**src/rtl/eth_tx_arbiter.sv**
```systemverilog
// Round-robin arbiter sharing one MAC byte interface among NREQ frame sources.
// Enforces the inter-frame gap and the maximum frame length; define ETH_TX_ARB_PRIO_EN to make requester 0 strict priority.
module eth_tx_arbiter #(
  parameter int NREQ       = 2,
  parameter int IFG_CYCLES = 48,
  parameter int MAX_BYTES  = 1514
) (
  input  logic              clk,
  input  logic              rst,
  input  logic [NREQ-1:0]   req_vld,
  input  logic [NREQ*8-1:0] req_dat,
  input  logic [NREQ-1:0]   req_last,
  output logic [NREQ-1:0]   req_rdy,
  output logic              mac_vld,
  output logic [7:0]        mac_dat,
  output logic              mac_last,
  input  logic              mac_rdy,
  output logic [NREQ-1:0]   grant,
  output logic              busy,
  output logic              ovf_err
);

  localparam int PW = (NREQ > 1) ? $clog2(NREQ) : 1;
  localparam int IW = (IFG_CYCLES > 1) ? $clog2(IFG_CYCLES) : 1;

  typedef enum logic [1:0] {IDLE, XFER, DRAIN, IFG} state_t;

  state_t          state;
  state_t          state_nxt;
  logic [PW-1:0]   rr_ptr;
  logic [PW-1:0]   owner;
  logic [PW-1:0]   win_idx;
  logic            win_vld;
  logic            win_upd;
  logic [10:0]     bcnt;
  logic [IW-1:0]   ifg_cnt;
  logic            xfer;
  logic            at_max;
  logic            own_vld;
  logic            own_last;
  logic [7:0]      own_dat;

  assign own_vld  = req_vld[owner];
  assign own_last = req_last[owner];
  assign own_dat  = req_dat[int'(owner)*8 +: 8];
  assign at_max   = (bcnt == 11'(MAX_BYTES - 1));
  assign busy     = (state != IDLE);

  // Winner search starting just above the last owner, wrapping modulo NREQ
  always_comb begin
    win_vld = 1'b0;
    win_idx = '0;
    win_upd = 1'b0;
`ifdef ETH_TX_ARB_PRIO_EN
    if (req_vld[0]) begin
      win_vld = 1'b1;
      win_idx = '0;
      win_upd = 1'b0;
    end else begin
      for (int i = 1; i <= NREQ; i++) begin
        if (!win_vld && req_vld[(int'(rr_ptr) + i) % NREQ]) begin
          win_vld = 1'b1;
          win_idx = PW'((int'(rr_ptr) + i) % NREQ);
        end else begin
          win_vld = win_vld;
        end
      end
      win_upd = win_vld;
    end
`else
    for (int i = 1; i <= NREQ; i++) begin
      if (!win_vld && req_vld[(int'(rr_ptr) + i) % NREQ]) begin
        win_vld = 1'b1;
        win_idx = PW'((int'(rr_ptr) + i) % NREQ);
      end else begin
        win_vld = win_vld;
      end
    end
    win_upd = win_vld;
`endif
  end

  // Next-state decode and combinational owner pass-through
  always_comb begin
    state_nxt = state;
    mac_vld   = 1'b0;
    mac_dat   = 8'd0;
    mac_last  = 1'b0;
    req_rdy   = '0;
    xfer      = 1'b0;
    case (state)
      IDLE: begin
        if (win_vld) state_nxt = XFER;
        else         state_nxt = IDLE;
      end
      XFER: begin
        mac_vld        = own_vld;
        mac_dat        = own_dat;
        mac_last       = own_last | at_max;
        req_rdy[owner] = mac_rdy;
        xfer           = own_vld & mac_rdy;
        if (xfer && own_last)    state_nxt = IFG;
        else if (xfer && at_max) state_nxt = DRAIN;
        else                     state_nxt = XFER;
      end
      DRAIN: begin
        req_rdy[owner] = 1'b1;
        if (own_vld && own_last) state_nxt = IFG;
        else                     state_nxt = DRAIN;
      end
      IFG: begin
        if (ifg_cnt == IW'(0)) state_nxt = IDLE;
        else                   state_nxt = IFG;
      end
      default: state_nxt = IDLE;
    endcase
  end

  // State register and truncation pulse
  always_ff @(posedge clk or posedge rst) begin
    if (rst) begin
      state   <= IDLE;
      ovf_err <= 1'b0;
    end else begin
      state   <= state_nxt;
      ovf_err <= (state == XFER) && xfer && at_max && !own_last;
    end
  end

  // Grant, owner index and round-robin pointer
  always_ff @(posedge clk or posedge rst) begin
    if (rst) begin
      grant  <= '0;
      owner  <= '0;
      rr_ptr <= PW'(NREQ - 1);
    end else if (state == IDLE && win_vld) begin
      grant          <= '0;
      grant[win_idx] <= 1'b1;
      owner          <= win_idx;
      if (win_upd) rr_ptr <= win_idx;
    end else if (state_nxt == IFG) begin
      grant <= '0;
    end
  end

  // Per-frame byte counter, cleared while waiting in IDLE
  always_ff @(posedge clk or posedge rst) begin
    if (rst) begin
      bcnt <= 11'd0;
    end else if (state == IDLE) begin
      bcnt <= 11'd0;
    end else if (xfer) begin
      bcnt <= bcnt + 11'd1;
    end
  end

  // Inter-frame gap down-counter, loaded on entry to IFG
  always_ff @(posedge clk or posedge rst) begin
    if (rst) begin
      ifg_cnt <= IW'(0);
    end else if (state != IFG && state_nxt == IFG) begin
      ifg_cnt <= IW'(IFG_CYCLES - 1);
    end else if (state == IFG && ifg_cnt != IW'(0)) begin
      ifg_cnt <= ifg_cnt - IW'(1);
    end
  end

endmodule
```
**config.mk**
```make
export PLATFORM = ihp-sg13g2
export DESIGN_NAME = eth_tx_arbiter
export DESIGN_NICKNAME = d
export VERILOG_FILES = /design/src/rtl/eth_tx_arbiter.sv
export SDC_FILE = /design/constraint.sdc
export NUM_CORES = 1
export LEC_CHECK = 0
export ABC_CLOCK_PERIOD_IN_PS = 1170
export BUFFER_PORTS_ARGS = -buffer_cell sg13g2_buf_2
export CORE_ASPECT_RATIO = 1.1
export CORE_UTILIZATION = 30
export CTS_CLUSTER_DIAMETER = 30
export DETAILED_ROUTE_END_ITERATION = 10
export PLACE_DENSITY = 0.61
export SYNTH_ARGS = -nofsm -noshare
export SYNTH_HDL_FRONTEND = slang
export SYNTH_SLANG_ARGS = --single-unit
export TNS_END_PERCENT = 10
```
**constraint.sdc**
```tcl
create_clock -name clk -period 1.17 [get_ports clk]
set_clock_uncertainty 0.05 [all_clocks]
set_input_delay 0.117 -clock clk [delete_from_list [all_inputs] [get_ports clk]]
set_output_delay 0.117 -clock clk [all_outputs]
set_load 0.005 [all_outputs]
```
==> summary.md, run 1 <==
| Metric | Value |
|---|---|
| Status | finished with violations |
| Failing checks | setup timing |
| Leak | 0.323 uW |
| Filler cell count | 545 |
| Data arrival time of the worst path | 1.10 ns |
| Register area share after synthesis | 46.1% |
| WL final | 5.07 mm |
| Worst Slack Setup Final | -0.0972 ns |
| Hold Path Class | in2reg |
| Routed WL per cell | 20.0 um |
| Routed wl Metal3 | 2.49 mm |
| CP startpoint | bcnt[0]$_DFFE_PP0P_ |
| Clk buf depth | 2 |
| Clk slew on worst S/H paths | 0.05 ns |
| Setup TNS | -0.651 ns |
| Via Count | 1338 |
| Pwr/cell area | 489 nW/um^2 |
| # clock sinks | 24 |
| Row count | 25 |
| Die Ht | 132 um |
| Unrepaired setup endpoints after global routing | true |
| Least-Margin Pin Slew | 0.234 ns |
| Clk Latency, worst-skew pair | 0.19 ns |
| Pin count of the biggest net entering global routing | 9 |
| Root Driver | buf_4 |
| Vias per inst | 5.27 |
| Final Net Count | 279 |
| Critical path class | reg2out |
| Initial core utilization | 30.9% |
| Pre-antenna DRT Iters | 4 |
| Critical Path Fanout Max | 2 |
| Final routed DRC violation total | 0 |
| Well tap count | 0 |
| Max-fanout violation count | 0 |
| CTS buffer count | 5 |
| Port Buffer Count | 38 |
| N_diodes | 0 |
| Post-layout minimum cycle time | 1.27 ns |
| Area grow syn2layout | 28.7% |
| CTS Hold Buffers Added | 0 |
| Initial antenna violation count | 0 |
| Max rail drop VDD | 0.00520 V |
| Syn_nets | 193 |
| Gate Count Post-Synth | 170 |
| CTS tree | built |
| Fin crit share | 108% |
| GRT overflow | 0 |
| GRT Resource Usage Total | 4.55% |
| Final instance area | 3280 sq um |
| Slew headroom | 90.7% |
| CP Launch Type | flip-flop |
| Share of layout cells above drive strength 1 | 24.8% |
| Post-route ant nets | 0 |
| Core Area | 8260 sq um |
| First-pass GRT wire length | 8.41 mm |
| Wl on Metal2 | 2.50 mm |
| Mapped Area | 2550 sq um |
| Hpwl dp | 4.20 mm |
| R2r startpoint | ifg_cnt[2]$_DFFE_PP0P_ |
| Placed cells | 246 |
| Die area | 16200 sq um |
| #FFs+latches synth | 24 |
| Placed cell area | 3160 sq um |
| Core Util, Final | 39.8% |
| Max-slew violation count | 0 |
| Initial drt markers | 60 |
| Max Cap Violations | 0 |
| Hold wc startpoint | mac_rdy |
| Post-synth cell types | 30 |
| Vias in the first global route | 1420 |
| Crit path required time | 1.00 ns |
| Mean Syn Cell Area | 15.0 sq um |
| Hold WS | 0.152 ns |
| Post-route insts no fill | 254 |
| # IOs | 39 |
| H-tree levels | 2 |
| Yosys Warn Count | 1 |
| Routability cong. | 0.577 |
| Final setup viols | 9 |
| Die width | 123 um |
| DR WL Metal4 | 82 um |
| Hold Fails Final Rpt | 0 |
| Max Fclk | 789 MHz |
| CP endpoint kind | output pin |
## layer usage
layer	up-vias	GRT usage [%]	part of all wire, %
Metal1	755	-	-
Metal2	567	10.6	49
Metal3	16	7.89	49
Metal4	0	0	1.6
Metal5	-	0	0
## state kept, by name, summed over array words and instances (netlist names)
name	count
grant	2
state	2
ifg_cnt	6
rr_ptr	1
bcnt	11
owner	1
ovf_err	1
## layout make-up
class                   count  area [sq um]  area share, %
repair buffers             84           702           21.4
clock buffers               5          72.6           2.21
inverters                  12          65.3           1.99
flip-flops and latches     24          1180           36.0
multi-input cells         129          1260           38.5
## critical path: stages (launching register included)
cell      delay [ns]
dfrbpq_1        0.18
inv_1           0.05
nor4_1          0.19
buf_2           0.13
a21o_1          0.11
buf_1           0.08
and2_1          0.10
buf_2           0.08
## cell usage in the layout, fill, tap and decap left out
cell type | synthesis | routed
nor2b_2 | 2 | 2
nor4_2 | 1 | 1
mux2_1 | 1 | 1
nand3b_1 | 2 | 2
nor3_1 | 1 | 1
nand2_1 | 22 | 22
nand3_1 | 5 | 5
a22oi_1 | 4 | 4
nand2b_1 | 12 | 11
buf_2 | 0 | 47
dfrbpq_2 | 0 | 3
o21ai_1 | 10 | 10
buf_4 | 0 | 6
a21oi_1 | 11 | 11
a21o_1 | 5 | 5
nor2_1 | 18 | 18
nand4_1 | 5 | 5
xnor2_1 | 6 | 6
nor2_2 | 1 | 1
nor4_1 | 1 | 1
or4_1 | 1 | 1
and3_2 | 1 | 1
xor2_1 | 6 | 6
and2_2 | 1 | 1
or2_1 | 2 | 2
or3_1 | 1 | 1
buf_1 | 4 | 36
nand2b_2 | 0 | 1
and2_1 | 6 | 6
a221oi_1 | 1 | 1
dfrbpq_1 | 24 | 21
nor2b_1 | 3 | 3
inv_1 | 12 | 12
## report_power, final
part           internal [uW]  switching [uW]
sequential              1110            4.69
combinational           83.9            76.4
clock                    158             171
total                   1350             252
## worst paths after layout
path,slack [ns],endpoint,depth (start not counted)
setup / recovery,-0.1,mac_last,7
hold / removal,0.15,ovf_err$_DFF_PP0_,4
setup reg to reg,-0.08,grant[0]$_DFFE_PP0P_,7
hold reg to reg,0.27,rr_ptr$_DFFE_PP1P_,1
max in group asynchronous,0.59,bcnt[1]$_DFFE_PP0P_,3
min in group asynchronous,0.17,bcnt[7]$_DFFE_PP0P_,2
## synth_stat cells
master    count  area, sq um
and3_2        1         12.7
a21o_1        5         63.5
nor2_1       18          131
nand2_1      22          160
nand3b_1      2         25.4
and2_2        1         10.9
nand3_1       5         45.4
o21ai_1      10         90.7
buf_8         1         23.6
a21oi_1      11         99.8
and2_1        6         54.4
buf_1         4         29.0
a221oi_1      1         14.5
or2_1         2         18.1
inv_1        12         65.3
or4_1         1         14.5
nor4_2        1         21.8
xor2_1        6         87.1
mux2_1        1         18.1
nor2b_1       3         27.2
nor2b_2       2         25.4
a22oi_1       4         43.4
dfrbpq_1     24         1180
or3_1         1         12.7
nand4_1       5         54.4
xnor2_1       6         87.1
nand2b_1     12          109
nor4_1        1         10.9
nor3_1        1         9.07
nor2_2        1         10.9
## cells by family (layout without fill, tap and decap cells)
| group | count (synthesis) | after routing | share of synthesized area [%] |
|---|---|---|---|
| AO/OA/AOI/OAI | 31 | 31 | 12.2 |
| XOR/XNOR | 12 | 12 | 6.83 |
| buffers and inverters | 17 | 101 | 4.62 |
| flip-flops | 24 | 24 | 46.1 |
| multiplexers | 1 | 1 | 0.711 |
| AND/OR/NAND/NOR | 85 | 85 | 29.5 |
## repair_timing
item,CTS,global route
setup endpoints to repair,12,22
setup buffers,3,0
pin swaps,10,3
resized for setup,3,8
## through the flow
stage                     setup slack, ns  total power, uW
final                             -0.0972             1610
after global routing               -0.217             1670
after CTS                          -0.124             1620
after detailed placement           -0.143             1290
after global placement            -0.0973             1290
after floorplan                   -0.0352             1210
(Power assumes the default switching activity.)
==> run 2, diff against run 1 <==
--- a/config.mk
+++ b/config.mk
@@ -8,10 +8,10 @@
 export ABC_CLOCK_PERIOD_IN_PS = 1170
 export BUFFER_PORTS_ARGS = -buffer_cell sg13g2_buf_2
 export CORE_ASPECT_RATIO = 1.1
-export CORE_UTILIZATION = 30
+export CORE_UTILIZATION = 45
 export CTS_CLUSTER_DIAMETER = 30
 export DETAILED_ROUTE_END_ITERATION = 10
-export PLACE_DENSITY = 0.61
+export PLACE_DENSITY = 0.81
 export SYNTH_ARGS = -nofsm -noshare
 export SYNTH_HDL_FRONTEND = slang
 export SYNTH_SLANG_ARGS = --single-unit
==> run 2 against run 1 <==
The run still ends with setup timing unresolved. Hold slack lost 0.023 ns. Largest power group unchanged. Clock power shrank 4%. Flip-flop and latch count is the same. Critical path depth grew 7. Critical endpoint is now bcnt[8]$_DFFE_PP0P_. Via count grew 2.3%. Non-clock buffer count grew 4.
==> summary.md, run 2 (synthesized netlist as in run 1, its figures left out) <==
| Metric | Value |
|---|---|
| CP endpoint kind | flip-flop |
| Most frequent cells in the layout | buf_2, buf_1, nand2_1, dfrbpq_1, nor2_1 |
| Commonest non-fill, non-tap cell in the layout | buf_2 |
| CTS tree | built |
| Slew headroom | 90.8% |
| Max incr delay on CP | 0.18 ns |
| Hpwl dp | 4.03 mm |
| Vias per inst | 5.31 |
| Filler cell count | 290 |
| Fin crit share | 113% |
| Pwr/cell area | 478 nW/um^2 |
| Final Power | 1590 uW |
| Pre-antenna DRT Iters | 4 |
| Dpl ws | -0.166 ns |
| Unrepaired setup endpoints after global routing | true |
| Data arrival time of the worst path | 1.35 ns |
| Max-slew violation count | 0 |
| Area grow syn2layout | 30.7% |
| Max-fanout violation count | 0 |
| Failing checks | setup timing |
| Routability cong. | 0.507 |
| Port Buffer Count | 38 |
| Crit path required time | 1.20 ns |
| Worst Slack Setup Final | -0.150 ns |
| Root Driver | buf_4 |
| Hold Fails Final Rpt | 0 |
| Status | finished with violations |
| Reg area | 1180 sq um |
| N_diodes | 0 |
| Clock share of power | 19.9% |
| H-tree levels | 2 |
| Die Ht | 114 um |
| Vias in the first global route | 1411 |
| Clk buf depth | 2 |
| Top flop regs | bcnt x11, ifg_cnt x6 |
| Critical-path cell list | buf_1 > buf_1 > buf_1 > buf_1 > buf_1 > buf_1 > buf_1 > buf_1 > buf_1 > buf_1 > buf_1 > buf_1 > xor2_1 > nor2_1 |
| Initial core utilization | 47.2% |
| Final setup viols | 11 |
| Critical path class | reg2reg |
| Post-layout minimum cycle time | 1.32 ns |
| WL final | 5.12 mm |
| Core Util, Final | 61.7% |
| Hold Path Class | in2reg |
| Buf+Inv Stages, Crit Path | 12 |
| Via Count | 1369 |
| Leak | 0.148 uW |
| R2R setup slack | -0.15 ns |
| Routed WL per cell | 19.9 um |
| # clock sinks | 24 |
| Psw | 240 uW |
| Comb power frac | 9.9% |
| GRT Resource Usage Total | 6.00% |
| Row count | 20 |
| Final Net Count | 283 |
| Pin count of the biggest net entering global routing | 9 |
| Family with the most delay on the worst path | buffers and inverters |
| Die width | 107 um |
| # IOs | 39 |
| Core Area | 5410 sq um |
| Die area | 12200 sq um |
| Initial antenna violation count | 0 |
| Max Cap Violations | 0 |
| Hold WS | 0.129 ns |
| Final routed DRC violation total | 0 |
| Most used cell along the critical path | buf_1 |
| GRT overflow | 0 |
| Well tap count | 0 |
| Least-Margin Pin Slew | 0.231 ns |
| Critical-path top delay cell | dfrbpq_1 |
| Post-route ant nets | 0 |
| Post-route insts no fill | 258 |
| Max rail drop VDD | 0.00551 V |
| Sw Share | 15.1% |
| Multi-input gate area | 1270 sq um |
| CTS buffer count | 5 |
| Critical Path Fanout Max | 2 |
| First-pass GRT wire length | 7.98 mm |
| Largest register FFs | 11 |
| Power share of the sequential group | 70.2% |
| Max Fclk | 757 MHz |
| Internal power | 1350 uW |
| Initial drt markers | 75 |
| Placed cells | 237 |
| CP Launch Type | flip-flop |
| Clk slew on worst S/H paths | 0.04 ns |
| Clk Latency, worst-skew pair | 0.19 ns |
| Share of layout cells above drive strength 1 | 24.4% |
| Largest Register | bcnt |
[run 2: cell count changes in the layout (fill, tap and decap cells not counted)]
cell | previous run | this run
buf_1 | 36 | 41
buf_2 | 47 | 45
buf_8 | 0 | 1
dfrbpq_1 | 21 | 22
dfrbpq_2 | 3 | 2
nor2_1 | 18 | 17
nor2_2 | 1 | 2
nor3_1 | 1 | 0
nor3_2 | 0 | 1
[run 2: worst register-to-register path: stages (launching register included)]
cell      delay [ns]
dfrbpq_1        0.18
buf_1           0.07
buf_1           0.09
buf_1           0.09
buf_1           0.07
buf_1           0.07
buf_1           0.07
buf_1           0.06
buf_1           0.06
buf_1           0.06
buf_1           0.06
buf_1           0.06
buf_1           0.07
xor2_1          0.11
nor2_1          0.04
[run 2: path summary, 6_finish.rpt]
path                                startpoint             endpoint  cells after the start
max                        bcnt[8]$_DFFE_PP0P_  bcnt[8]$_DFFE_PP0P_                     14
min                                 req_vld[0]   rr_ptr$_DFFE_PP1P_                      3
max reg2reg                bcnt[8]$_DFFE_PP0P_  bcnt[8]$_DFFE_PP0P_                     14
min reg2reg                 rr_ptr$_DFFE_PP1P_   rr_ptr$_DFFE_PP1P_                      1
max in group asynchronous                  rst  bcnt[0]$_DFFE_PP0P_                      3
min in group asynchronous                  rst  bcnt[3]$_DFFE_PP0P_                      2
[run 2: routing by layer]
metal | vias up | GRT usage, % | wire length, um
Metal1 | 764 | - | -
Metal2 | 586 | 15.7 | 3110
Metal3 | 19 | 9.10 | 1940
Metal4 | 0 | 0 | 78
Metal5 | - | 0 | 0
[run 2: per-stage QoR]
stage	TNS, ns	cell area, sq um
final	-0.900	3330
after global routing	-2.29	3330
after CTS	-0.808	3220
after detailed placement	-1.21	3100
after global placement	-0.428	3100
after floorplan	-0.131	2550
[run 2: area by class of cell]
cell class | instances | area share [%]
multi-input cells | 129 | 38.2
flip-flops and latches | 24 | 35.4
repair buffers | 88 | 22.3
clock buffers | 5 | 2.18
inverters | 12 | 1.96
[run 2: power groups by stage]
stage	Sequential, uW	Combinational, uW	Clock [uW]
2_1_floorplan	1130	74.5	0
3_3_place_gp	1130	149	0
3_5_place_dp	1130	153	0
4_1_cts	1120	156	325
5_1_grt	1120	176	357
6_report	1120	158	317
[run 2: what timing repair did]
action	in CTS	in global routing
endpoints found under the setup margin	19	27
resized for setup	1	8
hold buffers	0	0
pin swaps	10	9
gates cloned	0	0
setup buffers	4	13
hold endpoints to repair	0	0
